`src/rtl/adc_scan_scheduler.sv`:
```
// adc_scan_scheduler
//   Round-robin scan sequencer for a pipelined SPI ADC receiver. Each frame
//   builds an 8-bit config word for the next enabled channel and pulses it into
//   the receiver once every SAMPLE_PERIOD clocks. The result returned during
//   frame k belongs to the config sent in frame k-1, and it is published
//   together with that channel.
//
// Ports
//   i_clk, i_rst       clock, asynchronous active-high reset
//   i_enable           run scan; when low, the current frame finishes and the block idles
//   i_ch_mask[7:0]     channel enables, bit n = channel n
//   i_uni              UNI bit of the config word
//   i_err_clr          clears o_timeout_err (a timeout in the same cycle wins)
//   o_tx_bits[7:0]     config word, held from o_tx_dv until the next frame
//   o_tx_dv            one-cycle frame start pulse
//   i_rx_dv, i_rx_data receiver result strobe and 12-bit data
//   o_sample_dv/ch/data published sample, paired with its channel
//   o_scan_done        with o_sample_dv when the channel is the highest enabled one
//   o_busy             state is not IDLE
//   o_timeout_err      sticky receiver timeout flag
//
// state       | meaning
// ------------+-----------------------------------------------------------
// IDLE        | stopped; starts when enabled with a non-empty mask
// ISSUE       | frame start cycle, o_tx_dv high, frame counter at 0
// WAIT_RX     | waiting for the receiver result or the timeout
// PERIOD_WAIT | waiting for the sample period to expire
module adc_scan_scheduler #(
    parameter int SAMPLE_PERIOD = 5000,
    parameter int TIMEOUT       = 4096
) (
    input  logic        i_clk,
    input  logic        i_rst,
    input  logic        i_enable,
    input  logic [7:0]  i_ch_mask,
    input  logic        i_uni,
    input  logic        i_err_clr,
    output logic [7:0]  o_tx_bits,
    output logic        o_tx_dv,
    input  logic        i_rx_dv,
    input  logic [11:0] i_rx_data,
    output logic        o_sample_dv,
    output logic [2:0]  o_sample_ch,
    output logic [11:0] o_sample_data,
    output logic        o_scan_done,
    output logic        o_busy,
    output logic        o_timeout_err
);

    localparam int CW = $clog2(SAMPLE_PERIOD);

    localparam logic [1:0] ST_IDLE        = 2'd0;
    localparam logic [1:0] ST_ISSUE       = 2'd1;
    localparam logic [1:0] ST_WAIT_RX     = 2'd2;
    localparam logic [1:0] ST_PERIOD_WAIT = 2'd3;

    logic [1:0]    state;
    logic [2:0]    cur_ch;
    logic [2:0]    sent_last;
    logic [2:0]    sent_prev;
    logic          prime;
    logic [CW-1:0] frame_cnt;

    logic [2:0]    sel_ch;
    logic          start_ok;
    logic          period_end;
    logic          timeout_hit;
    logic          go_issue;

    function automatic logic [2:0] lowest_ch(input logic [7:0] m);
        logic [2:0] r;
        r = 3'd0;
        for (int i = 7; i >= 0; i--) begin
            if (m[i]) r = i[2:0];
        end
        return r;
    endfunction

    function automatic logic [2:0] highest_ch(input logic [7:0] m);
        logic [2:0] r;
        r = 3'd0;
        for (int i = 0; i < 8; i++) begin
            if (m[i]) r = i[2:0];
        end
        return r;
    endfunction

    // Next enabled channel strictly above c, wrapping to the lowest enabled one.
    function automatic logic [2:0] next_ch(input logic [2:0] c, input logic [7:0] m);
        logic [2:0] r;
        r = lowest_ch(m);
        for (int i = 7; i >= 0; i--) begin
            if (m[i] && (i > int'(c))) r = i[2:0];
        end
        return r;
    endfunction

    function automatic logic [7:0] cfg_word(input logic [2:0] ch, input logic uni);
        return {1'b1, ch[0], ch[2:1], uni, 1'b0, 2'b00};
    endfunction

    // One counter serves both the period and the timeout: both restart at ISSUE.
    always_comb begin
        start_ok    = i_enable && (i_ch_mask != 8'h00);
        period_end  = (state == ST_PERIOD_WAIT) && (frame_cnt == CW'(SAMPLE_PERIOD - 1));
        timeout_hit = (state == ST_WAIT_RX) && !i_rx_dv && (frame_cnt == CW'(TIMEOUT - 1));
        go_issue    = start_ok && ((state == ST_IDLE) || period_end);
        // A channel disabled since it was queued is skipped before it is sent.
        if (state == ST_IDLE) begin
            sel_ch = lowest_ch(i_ch_mask);
        end else if (i_ch_mask[cur_ch]) begin
            sel_ch = cur_ch;
        end else begin
            sel_ch = next_ch(cur_ch, i_ch_mask);
        end
    end

    always_ff @(posedge i_clk or posedge i_rst) begin
        if (i_rst) begin
            state         <= ST_IDLE;
            cur_ch        <= 3'd0;
            sent_last     <= 3'd0;
            sent_prev     <= 3'd0;
            prime         <= 1'b0;
            frame_cnt     <= '0;
            o_tx_bits     <= 8'h00;
            o_sample_dv   <= 1'b0;
            o_sample_ch   <= 3'd0;
            o_sample_data <= 12'h000;
            o_scan_done   <= 1'b0;
            o_timeout_err <= 1'b0;
        end else begin
            o_sample_dv <= 1'b0;
            o_scan_done <= 1'b0;

            if (state != ST_IDLE) frame_cnt <= frame_cnt + 1'b1;

            if (i_err_clr) o_timeout_err <= 1'b0;

            case (state)
                ST_ISSUE: state <= ST_WAIT_RX;
                ST_WAIT_RX: begin
                    if (i_rx_dv) begin
                        // Data in this frame answers the config sent one frame earlier.
                        if (prime) begin
                            o_sample_dv   <= 1'b1;
                            o_sample_ch   <= sent_prev;
                            o_sample_data <= i_rx_data;
                            o_scan_done   <= (sent_prev == highest_ch(i_ch_mask));
                        end
                        prime <= 1'b1;
                        state <= ST_PERIOD_WAIT;
                    end else if (timeout_hit) begin
                        o_timeout_err <= 1'b1;
                        prime         <= 1'b0;
                        state         <= ST_PERIOD_WAIT;
                    end
                end
                ST_PERIOD_WAIT: begin
                    if (period_end && !start_ok) begin
                        state <= ST_IDLE;
                        prime <= 1'b0;
                    end
                end
                default: ;
            endcase

            if (go_issue) begin
                state     <= ST_ISSUE;
                frame_cnt <= '0;
                o_tx_bits <= cfg_word(sel_ch, i_uni);
                sent_prev <= sent_last;
                sent_last <= sel_ch;
                cur_ch    <= next_ch(sel_ch, i_ch_mask);
            end
        end
    end

    assign o_tx_dv = (state == ST_ISSUE);
    assign o_busy  = (state != ST_IDLE);

endmodule

```
`config.mk`:
```
export PLATFORM = asap7
export DESIGN_NAME = adc_scan_scheduler
export DESIGN_NICKNAME = d
export VERILOG_FILES = /design/src/rtl/adc_scan_scheduler.sv
export SDC_FILE = /design/constraint.sdc
export NUM_CORES = 1
export LEC_CHECK = 0
export BUFFER_PORTS_ARGS = -buffer_cell BUFx2_ASAP7_75t_R
export CAP_MARGIN = 15
export CORE_MARGIN = 1
export CORE_UTILIZATION = 57
export CORNER = BC
export DETAILED_ROUTE_END_ITERATION = 7
export PLACE_DENSITY = 0.82
export SKIP_CTS_REPAIR_TIMING = 1
export SYNTH_ARGS = -nofsm -noshare
export SYNTH_HDL_FRONTEND = slang
export SYNTH_SLANG_ARGS = --single-unit
```
`constraint.sdc`:
```
# times in ps, capacitances in fF
create_clock -name i_clk -period 290 [get_ports i_clk]
set_input_delay 29 -clock i_clk [delete_from_list [all_inputs] [get_ports i_clk]]
set_output_delay 29 -clock i_clk [all_outputs]
set_load 2 [all_outputs]
```
== Word level (Yosys, flattened, before mapping) ==
Index checks and enable logic that the tools add are counted.
Word-level totals
  logic and storage cells: 127
  output and inout bits: 28
  ROM bits: 0
  RAM bits: 0
  memories: 0
  register bits: 48
  latch bits: 0
Operators by class
  $add $sub $neg: 1
  shift-type cells: 0
  magnitude comparators: 15
  multiplexer cells: 57
  equal/unequal tests: 10
  multiply operators: 0
  reduce and logical (&&, ||, !) cells: 32
  div/mod/pow operators: 0
  bitwise logic cells: 0
Operator list (number)
  3-bit two-way mux: 33
  13-bit two-way mux: 2
  3-bit > comparator (first input constant): 8
  1-bit logical AND: 20
  1-bit two-way mux: 15
  13-bit by 1-bit adder with 13-bit output (second input constant): 1
  13-bit by 12-bit == test with 1-bit output (second input constant): 1
  13-bit == test (second input constant): 1
  2-bit by 3-bit > comparator with 1-bit output (first input constant): 4
  3-bit AND reduction: 3
  2-bit two-way mux: 4
  8-bit nonzero test: 1
  1-bit by 3-bit > comparator with 1-bit output (first input constant): 2
  2-bit one-hot mux with 3 select lines: 1
  2-bit nonzero test: 3
  2-bit == test (second input constant): 2
  3-bit by 4-bit less-than comparator with 1-bit output (second input constant): 1
  4-bit != test (second input constant): 1
  4-bit nonzero test: 1
  1-bit binary-select mux with 3-bit select: 1
  3-bit == test: 1
  3-bit by 2-bit != test with 1-bit output (second input constant): 1
  3-bit != test (second input constant): 1
  2-bit by 1-bit == test with 1-bit output (second input constant): 1
  other kinds (5): 6

== Logic depth before layout (Yosys ltp) ==
Gate-level depths: netlist of run 1.
  word-level depth: 26
  depth in mapped cells: 11
  gate-level depth less buffers: 9

== Least setup slack after synthesis of run 1 ==
OpenSTA, ideal clock, no wires.
  path type: reg-to-reg
  from: register cur_ch[0]
  to: register cur_ch[2]
  cell stages (with the launch flop): 12
  arrival: 259.6 ps
  data required time: 275.1 ps
  clock period less this slack: 274.4 ps
  path slack: 15.6 ps
  path buffers: 2
  cells stage by stage: DFFASRHQNx1 BUFx6f AND3x4 AOI21x1 OA211x2 OR5x1 OA211x2 BUFx6f AO21x1 OA211x2 NOR2x1 AO22x1
Between the ends
  longest elaborated chain between the ends: 20
Ends and longest elaborated chain
  start: declaration: line 58  | logic [2:0] cur_ch;
  start signal: assignment: line 174  | cur_ch <= next_ch(sel_ch, i_ch_mask);
  3-bit > comparator: line 93  | if (m[i] && (i > int'(c))) r = i[2:0];
  1-bit logical AND: line 93
  3-bit two-way mux (7 in a row): line 93
  3-bit two-way mux (*): line 111  | end else if (i_ch_mask[cur_ch]) begin
  3-bit two-way mux (*): line 109  | if (state == ST_IDLE) begin
  3-bit > comparator: line 93
  1-bit logical AND: line 93
  3-bit two-way mux (6 in a row): line 93
  3-bit two-way mux (*): line 93
Every way passes the cells marked *; elsewhere a longest branch is shown, timed or not. The select of a mux whose other input is x is not followed.
A chain may end at the register's enable or synchronous reset.

== Worst setup path in the final report of run 1 ==
  from: register cur_ch[2]
  to: register cur_ch[1]
Same word-level chain as after synthesis.

==> results of run 1 <==
## layout make-up
| cell class | count | area [sq um] | area share (%) |
|---|---|---|---|
| Tie cell | 48 | 2.10 | 4.13 |
| Timing Repair Buffer | 66 | 5.09 | 10.0 |
| Clock buffer | 5 | 0.365 | 0.717 |
| Sequential cell | 45 | 17.1 | 33.6 |
| Tap cell | 62 | 1.81 | 3.56 |
| Inverter | 49 | 2.16 | 4.25 |
| Clock inverter | 3 | 0.510 | 1.00 |
| Multi-Input combinational cell | 212 | 21.7 | 42.8 |
## placed cells by master (no fill, tap or decap), types with 3 or more instances in the layout
| master | count |
|---|---|
| NOR2x1 | 12 |
| BUFx2 | 56 |
| XNOR2x2 | 4 |
| NAND2x1 | 20 |
| AND3x1 | 13 |
| AND2x2 | 19 |
| OR2x2 | 13 |
| TIEHIx1 | 45 |
| OA21x2 | 24 |
| INVx1 | 48 |
| BUFx3 | 14 |
| AO32x1 | 5 |
| AO21x1 | 25 |
| OR4x1 | 5 |
| OA211x2 | 8 |
| OR5x1 | 5 |
| OAI21x1 | 7 |
| DFFASRHQNx1 | 45 |
| TIELOx1 | 3 |
| OR3x1 | 25 |
| AOI21x1 | 3 |
## power by group through the flow
stage	Clock, mW	Sequential, mW	Combinational (mW)
2_1_floorplan	0	0.427	0.622
6_report	0.121	0.444	0.728
3_5_place_dp	0	0.452	0.706
5_1_grt	0.128	0.451	0.756
3_3_place_gp	0	0.449	0.697
4_1_cts	0.123	0.444	0.709
## worst paths after layout
check	startpoint	end	slack, ps	depth (start not counted)
setup reg to reg	cur_ch[2]	cur_ch[1]	5	9
max in group asynchronous	i_rst	frame_cnt[8]	253	3
hold reg to reg	o_tx_bits[7]	o_tx_bits[7]	38	1
hold / removal	i_rx_dv	o_timeout_err	6	3
min in group asynchronous	i_rst	frame_cnt[11]	11	3
setup / recovery	cur_ch[2]	cur_ch[1]	5	9
## state kept, by name, summed over array words and instances, names as in the netlist
name,count
sent_prev,3
state,2
o_timeout_err,1
sent_last,2
o_sample_ch,3
cur_ch,3
prime,1
frame_cnt,13
o_tx_bits,3
o_sample_data,12
o_scan_done,1
o_sample_dv,1
## cell usage after synthesis (2+ instances only)
| cell | count |
|---|---|
| INVx1 | 48 |
| DFFASRHQNx1 | 45 |
| AO21x1 | 27 |
| OR3x1 | 25 |
| OA21x2 | 24 |
| NAND2x1 | 20 |
| AND2x2 | 19 |
| AND3x1 | 13 |
| OR2x2 | 13 |
| NOR2x1 | 12 |
| BUFx2 | 11 |
| OA211x2 | 8 |
| OAI21x1 | 7 |
| BUFx6f | 6 |
| AO32x1 | 5 |
| OR4x1 | 5 |
| OR5x1 | 5 |
| XNOR2x2 | 4 |
| AOI21x1 | 3 |
| AO221x1 | 2 |
| AO22x1 | 2 |
| AO22x2 | 2 |
| AOI211x1 | 2 |
| AOI22x1 | 2 |
| BUFx3 | 2 |
| OAI22x1 | 2 |
| XOR2x2 | 2 |
## logic make-up (layout without fill, tap and decap cells)
group,after synthesis,in the layout,share of synthesized area (%)
compound gates,87,87,22.2
flops,45,45,40.0
other cells,2,48,0.205
buf+inv,68,123,9.39
xor+xnor,6,6,2.25
simple gates,119,119,26.0
## metal layers
metal  global-route usage [%]  part of all wire, %  vias to the layer above
M6                          0                    0                        0
M7                          0                    0                        -
M3                       18.6                   49                      261
M4                       2.63                   14                       31
M2                       20.2                   34                     1780
M1                          -                    -                     1253
M5                       1.95                  2.8                        0
## through the flow
stage / util, % / worst slack [ps] / std cells / power, mW / hold WS [ps]
floorplan: - / 15.6 / 373 / 1.05 / 34.0
global placement: 68.8 / 13.9 / 478 / 1.15 / 37.2
detailed placement: 68.8 / 9.47 / 478 / 1.16 / 37.7
CTS: 70.0 / 1.56 / 486 / 1.28 / -2.66
global route: 70.7 / 0.595 / 490 / 1.33 / 3.87
finish: 70.7 / 5.24 / 490 / 1.29 / 5.53
## tightest hold or removal path, stage by stage
cell and delay [ps]:
BUFx2 11, INVx1 6, AO32x1 17
==> results.py, run 1 <==
metrics = {
    "cts": {
        "clk_latency_ps": 43,
        "cts_root_buf": "BUFx2",
        "cts_tree": "built",
        "clock_sinks": 45,
        "cts-htree-levels": 2,
        "cts_buffers": 5,
        "cts.path.max_buffers": 2,
        "clkTransAtPathRegs_ps": 36,
    },
    "setup_path": {
        "cp.required_ps": 318,
        "slowest_delay_ps": 69,
        "cp-start-kind": "register",
        "critPathMaxFanout": 8,
        "crit_buf_inv": 0,
        "critical_path_class": "register to register",
        "end_kind": "register",
        "path_delay_family": "simple AND/OR/NAND/NOR gates",
        "cp.arrival_ps": 313,
        "crit_path_cell_trace": "AND2x2 > AND3x1 > OR2x2 > OR5x1 > OA211x2 > AND5x2 > OR2x2 > AOI211x1 > AO221x1",
        "path_common_cell": "OR2x2",
        "cp_slowest_cell": "DFFASRHQNx1",
    },
    "power": {
        "p_leak_nw": 26.5,
        "power.density_mw_per_mm2": 25500,
        "switching_share_pct": 40.6,
        "p_comb_share_pct": 56.3,
        "p_clk_share_pct": 9.4,
        "seqPwrFrac_pct": 34.3,
        "intPower_uw": 768,
        "p_sw_uw": 525,
        "ir_drop_v": 0.00594,
    },
    "logic_synthesis": {
        "seq_area_frac_synth_pct": 40.0,
        "ys_async_sr_fraction_pct": 100,
        "ys_warn_count": 1,
        "synthesis.area_sq_um": 42.7,
        "synthTopCellsByArea": "DFFASRHQNx1 40%, OA21x2 5.7%, AO21x1 5.5%, OR3x1 5.1%, INVx1 4.9%",
        "synthCells": 327,
        "synth_cell_type_count": 38,
        "synth_top_area_share_pct": 40.0,
        "synth-main-ff-cell": "DFFASRHQNx1",
        "syn-mean-instance-area_sq_um": 0.131,
        "synth_area_leader_cell": "DFFASRHQNx1",
        "ys_seq_elements": 45,
    },
    "placement": {
        "place_hpwl_um": 626,
        "routabilityCongestion": 0.614,
        "io_buffers": 50,
        "dpl_cell_area_sq_um": 49.4,
    },
    "drt": {
        "drt_iter0_drc": 83,
        "drt-wirelength-per-cell_um": 1.69,
        "dr.pass1.iters": 4,
        "m2_length_um": 283,
        "wl_um": 830,
        "num_vias": 3325,
        "drc": 0,
        "m4_length_um": 116,
        "drtAntennaViolNets": 0,
        "via_per_inst": 6.79,
        "wl_m3_um": 406,
    },
    "cells_and_area": {
        "fin_nets": 453,
        "antenna_cells": 0,
        "finalInstanceArea_sq_um": 50.8,
        "syn2layout_area_growth_pct": 19.1,
        "nFillCells": 395,
        "drive_gt1_share_pct": 36.0,
    },
    "timing": {
        "finalHoldViolCount": 0,
        "maxSlewViolCount": 0,
        "setup_violations": 0,
        "tightest_slew_ps": 101,
        "max_clock_freq_mhz": 3510,
        "tns_ps": 0,
        "slew-limit-headroom_pct": 68.4,
        "min_period_ps": 285,
        "fin_worst_skew_ps": 5.70,
        "rsz0062_at_grt": "false",
        "final.period_utilization_pct": 98.2,
    },
    "flow_run": {
        "cap_violations": 0,
    },
    "floorplanning": {
        "design.die.area_sq_um": 114,
        "initial_core_util_pct": 59.4,
        "ios": 54,
        "die_x_um": 10.7,
        "rows": 31,
        "die-height_um": 10.7,
        "core_area_sq_um": 71.9,
    },
    "run_status": {
        "status": "complete, no violations",
    },
    "grt": {
        "grt.total_usage_pct": 8.91,
        "grt_start_max_net_pins": 46,
        "grt_pass1_vias": 3059,
        "grt_pass1_wl_mm": 1.34,
        "gr-total-overflow": 0,
    },
    "worst_hold_path": {
        "hp-class": "input port to register",
    },
}
Note: power is estimated with default switching activity, not from simulation.
==> inputs of run 2 (changes only) <==
ABC_AREA = 1   (was not set)
==> results.py, run 2 <==
metrics = {
    "cells_and_area": {
        "max_flop_register": "frame_cnt",
        "largest_reg_flops": 13,
        "drive_gt1_share_pct": 28.2,
        "syn2layout_area_growth_pct": 19.9,
        "fin_nets": 477,
        "final_cell_mix": "69 x INVx1, 69 x BUFx2, 47 x NOR2x1, 45 x DFFASRHQNx1, 45 x TIEHIx1",
        "seq_area_sq_um": 17.1,
        "final_util_pct": 70.5,
        "multi_input_area_sq_um": 20.0,
        "stdcell_count": 513,
        "antenna_cells": 0,
        "top_regs": "frame_cnt: 13 flops, o_sample_data: 12 flops",
        "nFillCells": 397,
    },
    "timing": {
        "tns_ps": 0,
        "max_clock_freq_mhz": 3620,
        "maxSlewViolCount": 0,
        "tightest_slew_ps": 107,
        "setup_violations": 0,
        "fin_worst_skew_ps": 3.22,
        "finalHoldViolCount": 0,
        "min_period_ps": 277,
        "slew-limit-headroom_pct": 66.7,
        "final.period_utilization_pct": 95.4,
        "rsz0062_at_grt": "false",
    },
    "logic_synthesis": {
        "synthTopCellsByArea": "DFFASRHQNx1 41%, NOR2x1 9.8%, AO21x1 8.1%, INVx1 7.2%, NAND2x1 5.8%",
        "synth_area_leader_cell": "DFFASRHQNx1",
        "synthCells": 341,
        "synth_top_area_share_pct": 40.6,
        "synthesis.area_sq_um": 42.0,
        "ys_warn_count": 1,
        "seq_area_frac_synth_pct": 40.6,
        "synth_cell_type_count": 32,
        "ys_seq_elements": 45,
        "ys_async_sr_fraction_pct": 100,
        "synth-main-ff-cell": "DFFASRHQNx1",
        "synth_commonest_cells": "69 x INVx1, 47 x NOR2x1, 45 x DFFASRHQNx1",
        "yosys.cell_count.top_type": "INVx1",
        "syn-mean-instance-area_sq_um": 0.123,
    },
    "cts": {
        "cts-htree-levels": 2,
        "cts_root_buf": "BUFx2",
        "clk_latency_ps": 40,
        "cts_tree": "built",
        "clkTransAtPathRegs_ps": 29,
        "clock_sinks": 45,
        "cts.path.max_buffers": 2,
        "cts_buffers": 5,
    },
    "placement": {
        "routabilityCongestion": 0.534,
        "place_hpwl_um": 587,
        "io_buffers": 50,
        "dp.cells": 492,
    },
    "drt": {
        "m2_length_um": 275,
        "m4_length_um": 84,
        "drtAntennaViolNets": 0,
        "via_per_inst": 5.88,
        "dr.pass1.iters": 3,
        "num_vias": 3018,
        "wl_m3_um": 367,
        "drt-wirelength-per-cell_um": 1.46,
        "drc": 0,
        "wl_um": 751,
        "drt_iter0_drc": 44,
    },
    "floorplanning": {
        "die_x_um": 10.6,
        "rows": 31,
        "design.die.area_sq_um": 112,
        "ios": 54,
        "initial_core_util_pct": 58.8,
        "core_area_sq_um": 71.4,
        "die-height_um": 10.6,
    },
    "setup_path": {
        "cp-start-kind": "register",
        "critPathMaxFanout": 7,
        "r2r_cells": 15,
        "end_kind": "register",
        "cp.arrival_ps": 307,
        "critical_path_class": "register to register",
        "worstSetupStartpoint": "cur_ch[1]",
        "cp.required_ps": 320,
        "r2r_start": "cur_ch[1]",
    },
    "grt": {
        "grt_start_max_net_pins": 46,
        "gr-total-overflow": 0,
        "grt.total_usage_pct": 8.40,
        "grt_pass1_wl_mm": 1.23,
        "grt_pass1_vias": 2780,
    },
    "run_status": {
        "status": "complete, no violations",
    },
    "power": {
        "ir_drop_v": 0.00530,
        "power.density_mw_per_mm2": 25300,
        "power_mw": 1.27,
        "p_leak_nw": 24.6,
    },
    "worst_hold_path": {
        "worst_hold_path.num_cells": 3,
        "min-delay-start": "i_rx_dv",
        "hp-class": "input port to register",
    },
    "flow_run": {
        "cap_violations": 0,
    },
}
## run 2: kinds of logic (layout without fill, tap and decap cells)
family                 count (synthesis)  count (layout)  share of synthesized area, %
XOR/XNOR                               2               2                         0.764
buffers and inverters                 89             153                          11.6
flip-flops                            45              45                          40.6
AND/OR/NAND/NOR                      114             114                          25.4
AO/OA/AOI/OAI                         89              89                          21.4
other                                  2              48                         0.208
## run 2: worst paths after layout
kind,to,slack (ps)
worst min register to register,o_tx_bits[7],37
max in group asynchronous,o_sample_data[9],248
worst max-delay path,cur_ch[2],13
worst min-delay path,prime,5
worst max register to register,cur_ch[2],13
min in group asynchronous,o_tx_bits[3],14
## run 2: per-layer routing
metal | up-vias | global-route usage [%] | share of wire [%]
M2 | 1595 | 18.8 | 37
M4 | 26 | 2.83 | 11
M1 | 1227 | - | -
M6 | 0 | 0 | 0
M5 | 0 | 2.45 | 3.1
M3 | 170 | 16.9 | 49
M7 | - | 0 | 0
## run 2: critical path, stage by stage (launching register included)
cell	delay [ps]
DFFASRHQNx1	65
NOR2x1	15
INVx1	12
AO21x1	18
OAI21x1	15
NOR2x2	14
NAND2x2	13
OAI21x1	12
NAND2x2	18
NOR2x2	15
NOR2x1	10
NAND2x1	10
OA21x2	17
NAND2x1	10
NOR2x1	9
OAI21x1	10
## run 2: through the flow
step           setup WS, ps  instance area, sq um  hold WS [ps]
2_1_floorplan          36.0                  44.0          31.9
5_1_grt                4.89                  50.3          2.37
3_3_place_gp           23.0                  48.7          37.0
4_1_cts                15.3                  49.3         -2.98
6_report               13.4                  50.3          4.91
3_5_place_dp           18.1                  48.7          37.0
## run 2: cell type report
type / instances / share of cell area, %
multi-input cells: 205 / 39.7
flip-flops and latches: 45 / 33.9
repair buffers: 70 / 10.3
inverters: 76 / 7.01
tie cells: 48 / 4.17
well taps: 62 / 3.59
clock buffers: 6 / 1.19
clock inverters: 1 / 0.145
## run 2: report_power, final
part	internal (mW)	switching, mW
sequential	0.345	0.0747
clock	0.0489	0.0743
combinational	0.319	0.413
